<file path="src/rtl/cache_arb_pkg.sv">
// Shared types and constants for the cache fill arbiter: FSM states,
// fill target encoding and line-offset helpers.
package cache_arb_pkg;

  typedef enum logic [1:0] {IDLE, WRITE, FILL, DONE} arb_state_t;

  localparam logic TGT_I = 1'b0;
  localparam logic TGT_D = 1'b1;

  // Byte-offset width of the default 8-word line of 16-bit words.
  localparam int LINE_OFF_W = 4;

  function automatic int lineOffW(input int words);
    return $clog2(2 * words);
  endfunction

endpackage

</file>
<file path="src/rtl/fill_counter.sv">
// Saturating up counter over 0..WORDS-1, used to index reads issued and
// words received within one cache line.
module fill_counter #(
  parameter int WORDS = 8,
  parameter int CW    = $clog2(WORDS)
) (
  input  logic          clk,
  input  logic          rst,
  input  logic          i_clear,
  input  logic          i_inc,
  output logic [CW-1:0] o_count,
  output logic          o_at_max
);

  logic [CW-1:0] r_count;

  always_ff @(posedge clk or posedge rst) begin
    if (rst) begin
      r_count <= '0;
    end else if (i_clear) begin
      r_count <= '0;
    end else if (i_inc && !o_at_max) begin
      r_count <= r_count + 1'b1;
    end
  end

  assign o_count  = r_count;
  assign o_at_max = (r_count == CW'(WORDS - 1));

endmodule

</file>
<file path="src/rtl/cache_fill_arbiter.sv">
// Arbitrates the shared main memory between I-cache fills and D-cache
// fills/stores, sequences pipelined line reads and steers returned words.
module cache_fill_arbiter
  import cache_arb_pkg::*;
#(
  parameter int ADDR_W  = 16,
  parameter int DATA_W  = 16,
  parameter int WORDS   = 1 << (LINE_OFF_W - 1),
  parameter int MEM_LAT = 4,
  parameter int IDX_W   = $clog2(WORDS)
) (
  input  logic              clk,
  input  logic              rst,
  input  logic              i_miss,
  input  logic [ADDR_W-1:0] i_addr,
  input  logic              d_miss,
  input  logic [ADDR_W-1:0] d_addr,
  input  logic              d_wr,
  input  logic [DATA_W-1:0] d_wdata,
  output logic              mem_en,
  output logic              mem_wr,
  output logic [ADDR_W-1:0] mem_addr,
  output logic [DATA_W-1:0] mem_wdata,
  input  logic              mem_data_valid,
  input  logic [DATA_W-1:0] mem_rdata,
  output logic              fill_valid,
  output logic              fill_tgt,
  output logic [IDX_W-1:0]  fill_idx,
  output logic [DATA_W-1:0] fill_data,
  output logic              i_fill_done,
  output logic              d_fill_done,
  output logic              d_wr_ack,
  output logic              busy
);

  localparam int OffW = lineOffW(WORDS);
  localparam logic [ADDR_W-1:0] OffMask = ADDR_W'((1 << OffW) - 1);

  arb_state_t        r_state;
  logic              r_lastD;
  logic              r_tgt;
  logic [ADDR_W-1:0] r_base;
  logic              r_memEn;
  logic              r_memWr;
  logic [ADDR_W-1:0] r_memAddr;
  logic [DATA_W-1:0] r_memWdata;
  logic              r_iDone;
  logic              r_dDone;
  logic              r_wrAck;

  logic              w_dReq;
  logic              w_grantI;
  logic [ADDR_W-1:0] w_reqAddr;
  logic [ADDR_W-1:0] w_reqBase;
  logic              w_inFill;
  logic              w_recvLast;
  logic [ADDR_W-1:0] w_nextAddr;
  logic [IDX_W-1:0]  w_issueCnt;
  logic [IDX_W-1:0]  w_recvCnt;
  logic              w_issueMax;
  logic              w_recvMax;

  // I wins only if D is idle, or D was served last (bounds I wait to one D op).
  assign w_dReq     = d_wr | d_miss;
  assign w_grantI   = i_miss & (r_lastD | ~w_dReq);
  assign w_reqAddr  = w_grantI ? i_addr : d_addr;
  assign w_reqBase  = w_reqAddr & ~OffMask;
  assign w_inFill   = (r_state == FILL);
  assign w_recvLast = w_inFill & mem_data_valid & w_recvMax;
  assign w_nextAddr = r_base + ADDR_W'((32'(w_issueCnt) + 32'd1) << 1);

  fill_counter #(.WORDS(WORDS)) u_issueCnt (
    .clk      (clk),
    .rst      (rst),
    .i_clear  (!w_inFill),
    .i_inc    (w_inFill),
    .o_count  (w_issueCnt),
    .o_at_max (w_issueMax)
  );

  fill_counter #(.WORDS(WORDS)) u_recvCnt (
    .clk      (clk),
    .rst      (rst),
    .i_clear  (!w_inFill),
    .i_inc    (w_inFill & mem_data_valid),
    .o_count  (w_recvCnt),
    .o_at_max (w_recvMax)
  );

  always_ff @(posedge clk or posedge rst) begin
    if (rst) begin
      r_state    <= IDLE;
      r_lastD    <= 1'b0;
      r_tgt      <= TGT_I;
      r_base     <= '0;
      r_memEn    <= 1'b0;
      r_memWr    <= 1'b0;
      r_memAddr  <= '0;
      r_memWdata <= '0;
      r_iDone    <= 1'b0;
      r_dDone    <= 1'b0;
      r_wrAck    <= 1'b0;
    end else begin
      r_iDone <= 1'b0;
      r_dDone <= 1'b0;
      r_wrAck <= 1'b0;
      case (r_state)
        IDLE: begin
          if (i_miss || w_dReq) begin
            r_base  <= w_reqBase;
            r_memEn <= 1'b1;
            if (w_grantI) begin
              r_state   <= FILL;
              r_tgt     <= TGT_I;
              r_lastD   <= 1'b0;
              r_memWr   <= 1'b0;
              r_memAddr <= w_reqBase;
            end else if (d_wr) begin
              r_state    <= WRITE;
              r_tgt      <= TGT_D;
              r_lastD    <= 1'b1;
              r_memWr    <= 1'b1;
              r_memAddr  <= d_addr;
              r_memWdata <= d_wdata;
              r_wrAck    <= 1'b1;
            end else begin
              r_state   <= FILL;
              r_tgt     <= TGT_D;
              r_lastD   <= 1'b1;
              r_memWr   <= 1'b0;
              r_memAddr <= w_reqBase;
            end
          end
        end
        WRITE: begin
          r_state    <= IDLE;
          r_tgt      <= TGT_I;
          r_memEn    <= 1'b0;
          r_memWr    <= 1'b0;
          r_memAddr  <= '0;
          r_memWdata <= '0;
        end
        FILL: begin
          if (w_issueMax) begin
            r_memEn   <= 1'b0;
            r_memAddr <= '0;
          end else begin
            r_memAddr <= w_nextAddr;
          end
          if (w_recvLast) begin
            r_state <= DONE;
            r_iDone <= (r_tgt == TGT_I);
            r_dDone <= (r_tgt == TGT_D);
          end
        end
        DONE: begin
          r_state <= IDLE;
          r_tgt   <= TGT_I;
        end
        default: r_state <= IDLE;
      endcase
    end
  end

  assign mem_en      = r_memEn;
  assign mem_wr      = r_memWr;
  assign mem_addr    = r_memAddr;
  assign mem_wdata   = r_memWdata;
  assign fill_valid  = w_inFill & mem_data_valid;
  assign fill_tgt    = r_tgt;
  assign fill_idx    = w_recvCnt;
  assign fill_data   = mem_rdata;
  assign i_fill_done = r_iDone;
  assign d_fill_done = r_dDone;
  assign d_wr_ack    = r_wrAck;
  assign busy        = (r_state != IDLE);

  // Memory contract: first word of a line returns MEM_LAT-1 cycles after fill entry.
  assert property (@(posedge clk) disable iff (rst)
    (r_state == FILL && $past(r_state) == IDLE) |-> ##(MEM_LAT - 1) mem_data_valid);

endmodule

</file>
<file path="config.mk">
export PLATFORM = ihp-sg13g2
export DESIGN_NAME = cache_fill_arbiter
export DESIGN_NICKNAME = d
export VERILOG_FILES = /design/src/rtl/cache_arb_pkg.sv /design/src/rtl/fill_counter.sv /design/src/rtl/cache_fill_arbiter.sv
export SDC_FILE = /design/constraint.sdc
export NUM_CORES = 1
export LEC_CHECK = 0
export ABC_CLOCK_PERIOD_IN_PS = 1800
export BUFFER_PORTS_ARGS = -buffer_cell sg13g2_buf_1
export CAP_MARGIN = 20
export CORE_MARGIN = 22
export CORE_UTILIZATION = 42
export CTS_CLUSTER_SIZE = 5
export DETAILED_ROUTE_END_ITERATION = 8
export GPL_TIMING_DRIVEN = 0
export PLACE_DENSITY_LB_ADDON = 0.2
export SLEW_MARGIN = 20
export SYNTH_ARGS = -nofsm -noshare
export SYNTH_HDL_FRONTEND = slang
export SYNTH_SLANG_ARGS = --single-unit
</file>
<file path="constraint.sdc">
create_clock -name clk -period 1.8 [get_ports clk]
set_input_delay 0.09 -clock clk [delete_from_list [all_inputs] [get_ports clk]]
set_output_delay 0.09 -clock clk [all_outputs]
set_load 0.05 [all_outputs]
</file>
Yosys cells after proc, flatten, opt, wreduce, memory -nomap -nowiden:

Cells that the tools add are included.

* add/subtract/negate cells: 4
* eq/ne operators: 12
* muxes and demuxes: 35
* bitwise operators: 7
* reductions and logical operators: 18

Operators with widths (number)
* $mux 16: 8
* $pmux 16 s3: 1
* $pmux 16 s2: 1
* $add 16x5->16: 1
* $mux 1: 13
* $mux 3: 4
* $ne 2x2->1 const B: 6
* $reduce_and 2->1: 5
* $mux 2: 4
* $add 3x1->3 const B: 2
* $eq 3x3->1 const B: 2
* $pmux 2 s3: 1
* $reduce_bool 2->1: 3
* $add 3x1->4 const B: 1
* $eq 2x2->1 const B: 2
* $pmux 1 s2: 2
* $reduce_and 4->1: 1
* $and 1x1->1: 3
* $pmux 1 s3: 1
* $reduce_and 3->1: 1
* $reduce_bool 3->1: 1
* $eq 2x1->1 const B: 1
* $logic_and 1x1->1: 2
* $logic_not 1->1: 2
* other kinds (6): 8

* register bits after elaboration: 59
* input port bits: 70
* output and inout bits: 59
* word-level logic and storage cells: 89

Longest topological paths before layout:

Gate-level depths: netlist (run 1).

* word-level depth: 9
* gate-level depth with buffers: 7
* mapped depth without buffers: 5

By module:

A second synthesis (run 1) with hierarchy kept.

* cell total of the unflattened synthesis: 315
* area, all modules: 5299.1 um^2

By module, submodules not included
* cache_fill_arbiter: times used 1, cells an instance 283, area an instance 4754.8 um^2, sequential area each 2596.4 um^2
* fill_counter: times used 2, cells an instance 16, area an instance 272.2 um^2, sequential area each 147.0 um^2

Least setup slack after synthesis (run 1):

OpenSTA, ideal clock, no wires.

* path kind: flip-flop to flip-flop
* start: reg r_state[0]
* end: reg r_base[10]
* setup time: 122 ps
* data arrival time: 1011 ps
* data required time: 1678 ps
* slack: 668 ps
* stages on the path, launching flop included: 7
* path through: dfrbpq_1 > buf_8 > nor2_1 > inv_1 > nor2_2 > buf_8 > mux2_1

* cells in the longest elaborated chain, start to end: 2

Ends and longest elaborated chain
* start: declaration: RTL line cache_fill_arbiter.sv:39 `arb_state_t r_state;`
* start signal: assignment: RTL line cache_fill_arbiter.sv:92 `r_state <= IDLE;`
* start signal: assignment: RTL line cache_fill_arbiter.sv:113 `r_state <= FILL;`
* start signal: assignment: RTL line cache_fill_arbiter.sv:119 `r_state <= WRITE;`
* $logic_not 2->1: RTL line cache_fill_arbiter.sv:107 `case (r_state)`
* $reduce_and 2->1 (no source line)
* end signal: assignment: RTL line cache_fill_arbiter.sv:110 `r_base <= w_reqBase;`
* end: declaration: RTL line cache_fill_arbiter.sv:42 `logic [ADDR_W-1:0] r_base;`

Every way passes these cells.
A chain may end at the register's enable or synchronous reset.

Worst setup path in the final report (run 1):

* start: reg r_state[0]
* end: reg r_memAddr[2] (netlist: mem_addr[2])

* cells in the longest elaborated chain, start to end: 3

Ends and longest elaborated chain
* $eq 2x1->1, or another cell as far along: RTL line cache_fill_arbiter.sv:107
* $reduce_bool 3->1 (no source line) / $ne 2x2->1 (equally long branches)
* $reduce_and 2->1 (no source line)
* end signal: assignment: RTL line cache_fill_arbiter.sv:117 `r_memAddr <= w_reqBase;`
* end signal: assignment: RTL line cache_fill_arbiter.sv:123 `r_memAddr <= d_addr;`
* end signal: assignment: RTL line cache_fill_arbiter.sv:131 `r_memAddr <= w_reqBase;`
* end: declaration: RTL line cache_fill_arbiter.sv:45 `logic [ADDR_W-1:0] r_memAddr;`

Several ways; a longest one is shown, not always the timed one.

==> reports/qor.yml, run 1 <==
ys_ff_latch: 59
metal2_length_mm: 6.232
fin_area_um2: 6909
grt.total_usage_pct: 7.213
wl_metal4_um: 150
p_per_area_nw_per_um2: 955.6
vias: 2475
htreeDepth: 4
wl_mm: 12.79
drc_errors: 0
drive_gt1_share_pct: 7.207
status: "finished, violations left"
placed_cells: 413
clk_latency_ns: 0.34
layout.cells.most_common: "buf_1"
placement_rows: 29
cts.path.max_buffers: 2
die_w_um: 157.3
hp-class: "in2reg"
root_buffer: "buf_4"
grt_pass1_vias: 2655
p_int_mw: 4.377
ys_seq_area_share_pct: 53.60
drt-vias-per-instance: 5.574
fmax_mhz: 617.4
die_y_um: 157.3
clock_sinks: 59
grt_pass1_wl_mm: 18.70
boundaryPins: 129
dpl_cell_area_um2: 6343
nFillCells: 672
hpwl_mm: 10.31
timing.final.max_slew_violations: 0
die_area_um2: 24750
required_ns: 2.02
final.period_utilization_pct: 89.98
power_frac_seq_pct: 42.6
dp_slack_ns: 0.1666
p_sw_mw: 2.225
vdd_drop_max_v: 0.01069
multi_input_area_um2: 2067
pwr-share-clk_pct: 16.0
worstSetupEndpointType: "register"
wl_per_cell_um: 28.82
portBuffers: 108
first_pass_iters: 4
cts_tree: "done"
final_cells: 444
drt_iter0_drc: 74
grt.overflow.total: 0
max_cap_violations: 0
max_slew.worst_pin.slew_ns: 0.3717
cts_buffers: 17
final_cell_mix: "149 x buf_1, 59 x dfrbpq_1, 54 x mux2_1"
arrival_ns: 1.84
p_total_mw: 6.603
synth_area_um2: 5392
period_minus_slack_ns: 1.620
metal3RoutedLength_mm: 6.410
ys.warnings.count: 1
initial_utilization_pct: 43.61
grt_max_degree: 17
p_comb_share_pct: 41.4
taps: 0
path_max_fanout: 8
max_slew_margin_pct: 85.18
rsz0062_at_grt: "no"
regArea_um2: 2890
area_growth_pct: 28.13
cts_setup_buffers: 0
antenna_found_initial: 0
swShare_pct: 33.70
ant_nets: 0
synth_ff_type: "dfrbpq_1"
path_clk_slew_ns: 0.03
violations: "fanout limit"
report.final.setup_viol: 0
num_antenna_cells: 0
fin_nets: 511
syn_nets: 352
p_leak_nw: 386.2
synth_cell_type_count: 25
drv_fanout: 1
finalHoldViolCount: 0
clock-skew-final_ns: 0.003373
setup_slack_ns: 0.1803
utilization_pct: 55.88
syn_inst: 282
fp.coreArea_um2: 12370
gp_congestion: 0.6168
fin_tns_setup_ns: 0
post_cts_resized: 0
avgSynthCellArea_um2: 19.12
holdWs_ns: 0.008997
critPathKind: "reg2reg"
startpoint_type: "register"
==> cell type report <==
class                      count  share of cell area [%]
timing repair buffer         140                   15.89
inverter                      20                   1.576
clock inverter                 5                  0.3939
multi-input combinational    172                   29.91
buffer                        31                   4.727
sequential                    59                   41.83
clock buffer                  17                   5.672
==> critical path, stage by stage, from the launching register on <==
cell      delay [ns]
dfrbpq_1        0.18
buf_8           0.08
buf_1           0.13
nor2_1          0.14
a21o_1          0.14
buf_2           0.08
buf_1           0.18
buf_2           0.14
buf_1           0.22
mux2_1          0.21
==> flip-flops by register name, summed over array words and instances (netlist names) <==
register,count
r_state,2
u_issueCnt.o_count,3
mem_addr,16
i_fill_done,1
fill_tgt,1
d_wr_ack,1
d_fill_done,1
r_base,12
mem_wr,1
mem_wdata,16
r_lastD,1
mem_en,1
u_recvCnt.o_count,3
==> power by group through the flow <==
stage                     Sequential, mW  Clock, mW  Combinational (mW)
after floorplan                     3.45          0                1.41
after global placement              2.82          0                2.63
after detailed placement            2.83          0                2.75
after CTS                           2.82       1.07                2.76
after global routing                2.86       1.13                2.94
final                               2.82       1.06                2.73
==> metal layers <==
layer | vias to the layer above | track usage (%) | part of all wire, %
Metal1 | 1312 | - | -
Metal2 | 1134 | 17.21 | 49
Metal3 | 29 | 12.16 | 50
Metal4 | 0 | 0.07583 | 1.2
Metal5 | - | 0 | 0
==> synthesized netlist by cell type (4+ instances only) <==
cell	n	area, um2
a21o_1	5	63.50
a21oi_1	16	145.2
a22oi_1	12	130.2
and2_1	22	199.6
buf_1	18	130.6
buf_2	7	63.50
buf_8	5	117.9
dfrbpq_1	59	2890
inv_1	20	108.9
mux2_1	54	979.8
nand2_1	28	203.2
nor2_1	9	65.32
nor3_1	4	36.29
o21ai_1	5	45.36
==> what timing repair did <==
item / in CTS / in global routing
endpoints found under the setup margin: 0 / 0
hold endpoints to repair: 3 / 6
hold buffers: 3 / 6
==> worst paths after layout <==
path	startpoint	endpoint	slack [ns]	cells past startpoint
setup reg to reg	r_state[0]$_DFFE_PP0P_	mem_addr[2]$_DFFE_PP0P_	0.18	9
hold reg to reg	fill_tgt$_DFFE_PP0P_	i_fill_done$_DFF_PP0_	0.26	1
hold / removal	d_wdata[8]	mem_wdata[8]$_DFFE_PP0P_	0.009	3
min in group asynchronous	rst	mem_wr$_DFFE_PP0P_	0.15	3
setup / recovery	r_state[0]$_DFFE_PP0P_	mem_addr[2]$_DFFE_PP0P_	0.18	9
max in group asynchronous	rst	mem_wdata[8]$_DFFE_PP0P_	1.07	5
==> logic make-up (layout without fill, tap and decap cells) <==
group                  count (synthesis)  after routing  synth area share (%)
buffers and inverters                 51            213                 8.076
flip-flops                            59             59                 53.60
XOR/XNOR                               3              3                0.8076
multiplexers                          54             54                 18.17
AND/OR/NAND/NOR                       74             74                 11.41
AO/OA/AOI/OAI                         41             41                 7.933
No activity file was read; power rests on OpenSTA's default activity.
==> run 2: changes to the inputs <==
CTS_BUF_LIST = sg13g2_buf_16   (was unset)
==> run 2 against run 1 <==
Effect of this change: the run still ends with fanout limit unresolved; sequential share of layout area shrank 1.4 points; largest cell class unchanged; via count shrank 1.4%; combinational power is essentially flat; sequential power is essentially flat; final area grew 3.4%; clock skew grew 0.0013 ns; register-to-register slack lost 0.02 ns; total power grew 12%; highest routed layer unchanged.
==> reports/qor.yml, run 2 (synthesis results as in run 1) <==
status: "finished, violations left"
violations: "fanout limit"
drv_fanout: 1
clk_latency_ns: 0.21
multi_input_area_um2: 2067
clock-skew-final_ns: 0.004628
area_growth_pct: 32.44
cp_num_buf_inv: 6
crit_family: "buffers and inverters"
path_common_cell: "buf_1"
fp.coreArea_um2: 12370
num_antenna_cells: 0
vdd_drop_max_v: 0.009061
startpoint_type: "register"
wl_mm: 12.71
p_total_mw: 7.397
cp_slowest_cell: "buf_1"
r2r_cells: 9
first_pass_iters: 4
wl_per_cell_um: 29.22
grt_pass1_vias: 2641
arrival_ns: 1.73
final_cell_mix: "149 x buf_1, 59 x dfrbpq_1, 54 x mux2_1"
portBuffers: 108
taps: 0
hold_buffers: 0
required_ns: 1.89
hp-class: "in2reg"
cts_setup_buffers: 0
boundaryPins: 129
critPathKind: "reg2reg"
grt_pass1_wl_mm: 18.67
initial_utilization_pct: 43.61
cts.path.max_buffers: 2
grt.total_usage_pct: 7.111
timing.rr.end: "mem_addr[3]$_DFFE_PP0P_"
root_buffer: "buf_16"
cts_buffers: 17
htreeDepth: 4
fin_area_um2: 7141
dp_slack_ns: 0.1666
max_slew.worst_pin.slew_ns: 0.3567
min_from: "d_addr[1]"
timing.final.max_slew_violations: 0
nFillCells: 642
drive_gt1_share_pct: 7.356
fin_nets: 502
holdPathEnd: "mem_addr[1]$_DFFE_PP0P_"
path_max_fanout: 8
vias: 2441
die_w_um: 157.3
worstPathCellList: "buf_8, buf_1, nor2_1, a21o_1, buf_2, buf_1, buf_2, buf_1, mux2_1"
holdWs_ns: 0.1026
cp_slowest_stage_delay_ns: 0.22
grt_max_degree: 17
die_y_um: 157.3
r2r_slack_ns: 0.16
ant_nets: 0
post_cts_resized: 0
rsz0062_at_grt: "no"
max_cap_violations: 0
drt_iter0_drc: 71
gp_congestion: 0.6168
cts_tree: "done"
p_per_area_nw_per_um2: 1036
layout.cells.most_common: "buf_1"
dpl_cell_area_um2: 6343
placement_rows: 29
antenna_found_initial: 0
hold_depth: 3
clock_sinks: 59
cp.depth: 9
setup_slack_ns: 0.1576
period_minus_slack_ns: 1.642
regArea_um2: 2890
p_leak_nw: 383.2
drc_errors: 0
grt.overflow.total: 0
worstSetupEndpointType: "register"
final.period_utilization_pct: 91.24
drt-vias-per-instance: 5.611
max_slew_margin_pct: 85.78
r2r_start: "r_state[0]$_DFFE_PP0P_"
report.final.setup_viol: 0
fmax_mhz: 608.9
finalHoldViolCount: 0
die_area_um2: 24750
path_clk_slew_ns: 0.02
hpwl_mm: 10.31
run 2: cell types whose count changed in the layout (fill, tap and decap cells not counted):
cell / change
buf_16: +17
buf_4: -1
buf_8: -16
dlygate4sd3_1: -9
run 2: worst max-delay path by stage:
| stage | slack [ns] | endpoint | start |
|---|---|---|---|
| 2_1_floorplan | 0.47 | d_fill_done$_DFF_PP0_ | rst |
| 3_3_place_gp | -0.01 | u_recvCnt.o_count[0]$_DFFE_PP0P_ | rst |
| 3_5_place_dp | 0.17 | mem_addr[2]$_DFFE_PP0P_ | r_state[0]$_DFFE_PP0P_ |
| 4_1_cts | 0.16 | mem_addr[2]$_DFFE_PP0P_ | r_state[0]$_DFFE_PP0P_ |
| 5_1_grt | 0.07 | mem_addr[7]$_DFFE_PP0P_ | r_state[0]$_DFFE_PP0P_ |
| 6_report | 0.16 | mem_addr[3]$_DFFE_PP0P_ | r_state[0]$_DFFE_PP0P_ |
run 2: stage by stage:
| stage | TNS, ns | util, % | instances |
|---|---|---|---|
| finish | 0 | 57.76 | 435 |
| global route | 0 | 57.76 | 435 |
| CTS | 0 | 57.76 | 435 |
| detailed placement | 0 | 51.30 | 413 |
| global placement | -0.1300 | 49.95 | 390 |
| floorplan | 0 | - | 282 |
run 2: per-layer routing:
layer / track usage [%] / routed length (um)
Metal3: 12.01 / 6304
Metal4: 0 / 27
Metal5: 0 / 0
Metal2: 17.00 / 6376
run 2: tightest hold or removal path, stage by stage:
cell,delay [ns]
buf_1,0.06
a221oi_1,0.07
inv_1,0.03
run 2: where the power goes:
part           switching, mW  internal, mW
registers              0.190          2.63
logic                   1.66          1.06
clock network          0.489          1.37
run 2: final cells by class:
cell class,instances,share of cell area [%]
inverter,20,1.524
clock inverter,5,0.3811
clock buffer,17,10.80
timing repair buffer,131,13.31
buffer,31,4.573
sequential,59,40.47
multi-input combinational,172,28.94
==> run 3: changes to the inputs <==
REMOVE_ABC_BUFFERS = 1   (was unset)
==> run 3 against run 2 <==
Effect of this change: the flow still finishes with violations (fanout limit); via count shrank 9.8%; flip-flop and latch count stayed put; clock-buffer cell count did not move; worst hold slack worse by 0.028 ns; fmax up 20%; clock power hardly changed; sequential power barely moved; worst setup slack improved by 0.28 ns; combinational power decreased by 11%; core utilization shrank 3.2 points; die area stayed put; highest routed layer unchanged.
==> reports/qor.yml, run 3 (synthesis results as in run 1) <==
required_ns: 1.88
report.final.setup_viol: 0
grt_max_degree: 17
grt.overflow.total: 0
cts_setup_buffers: 0
cts_tree: "done"
grt_pass1_vias: 2518
drt_iter0_drc: 84
gp_congestion: 0.5364
max_slew_margin_pct: 89.90
clk_latency_ns: 0.22
finalHoldViolCount: 0
fin_area_um2: 6750
violations: "fanout limit"
dpl_cell_area_um2: 5951
die_w_um: 157.3
fin_nets: 462
placement_rows: 29
cts_buffers: 17
first_pass_iters: 4
area_growth_pct: 25.17
drt-vias-per-instance: 5.572
final_cell_mix: "122 x buf_1, 59 x dfrbpq_1, 54 x mux2_1"
cp-endpoint: "r_base[4]$_DFFE_PP0P_"
r2r_start: "r_lastD$_DFFE_PP0P_"
p_per_area_nw_per_um2: 1048
fp.coreArea_um2: 12370
drc_errors: 0
drive_gt1_share_pct: 4.810
ant_nets: 0
portBuffers: 92
cts.path.max_buffers: 2
timing.rr.end: "r_base[4]$_DFFE_PP0P_"
root_buffer: "buf_16"
critPathKind: "reg2reg"
die_y_um: 157.3
max_slew.worst_pin.slew_ns: 0.2533
die_area_um2: 24750
hold_depth: 3
layout.cells.most_common: "buf_1"
htreeDepth: 4
final.period_utilization_pct: 75.80
taps: 0
path_clk_slew_ns: 0.02
rsz0062_at_grt: "no"
crit_start: "r_lastD$_DFFE_PP0P_"
wl_per_cell_um: 28.18
nFillCells: 701
hp-class: "in2reg"
utilization_pct: 54.59
fmax_mhz: 732.9
clock_sinks: 59
period_minus_slack_ns: 1.364
wl_mm: 11.13
worstSetupEndpointType: "register"
grt.total_usage_pct: 6.376
startpoint_type: "register"
arrival_ns: 1.45
vdd_drop_max_v: 0.01157
initial_utilization_pct: 43.61
path_max_fanout: 8
num_antenna_cells: 0
drv_fanout: 1
p_leak_nw: 393.6
boundaryPins: 129
vias: 2201
max_cap_violations: 0
grt_pass1_wl_mm: 16.77
timing.final.max_slew_violations: 0
hpwl_mm: 8.970
antenna_found_initial: 0
hold_buffers: 0
clock-skew-final_ns: 0.01750
r2r_cells: 6
r2r_slack_ns: 0.44
post_cts_resized: 0
status: "finished, violations left"
## run 3: layout make-up
type,count,area [um2],area share [%]
clock buffers,17,771.1,11.42
inverters,20,108.9,1.613
repair buffers,122,885.4,13.12
flip-flops and latches,59,2890,42.82
multi-input cells,172,2067,30.62
clock inverters,5,27.22,0.4032
## run 3: worst max-delay path, cell delays in order (launching register included)
cell and delay (ns):
dfrbpq_1 0.19, o21ai_1 0.10, buf_1 0.15, buf_1 0.23
buf_1 0.26, mux2_1 0.21, mux2_1 0.11
## run 3: worst min-delay path by stage
stage	from	end	slack (ns)
finish	d_addr[1]	mem_addr[1]$_DFFE_PP0P_	0.07
global route	d_addr[1]	mem_addr[1]$_DFFE_PP0P_	0.06
CTS	d_addr[1]	mem_addr[1]$_DFFE_PP0P_	0.08
detailed placement	mem_rdata[0]	fill_data[0]	0.18
global placement	mem_rdata[0]	fill_data[0]	0.18
floorplan	mem_rdata[0]	fill_data[0]	0.18
## run 3: per-stage QoR
stage          TNS (ns)  hold WS, ns  total power [mW]  instances  setup WS, ns
3_5_place_dp          0       0.1816             5.294        373        0.3064
5_1_grt               0      0.06120             7.427        395        0.2764
2_1_floorplan         0       0.1800             4.631        251        0.1429
6_report              0      0.07484             7.074        395        0.4356
3_3_place_gp     -7.699       0.1816             5.194        343       -0.3403
4_1_cts               0      0.07540             7.154        395        0.3798
## run 3: routing by layer
metal / wire (um) / vias up / GRT usage [%]
Metal1: - / 1211 / -
Metal2: 5545 / 976 / 14.60
Metal3: 5524 / 14 / 11.27
Metal4: 61 / 0 / 0
Metal5: 0 / - / 0
## run 3: power by group
part,internal (mW),switching [mW]
clock network,1.37,0.470
registers,2.63,0.196
logic,0.883,1.53
total,4.88,2.20
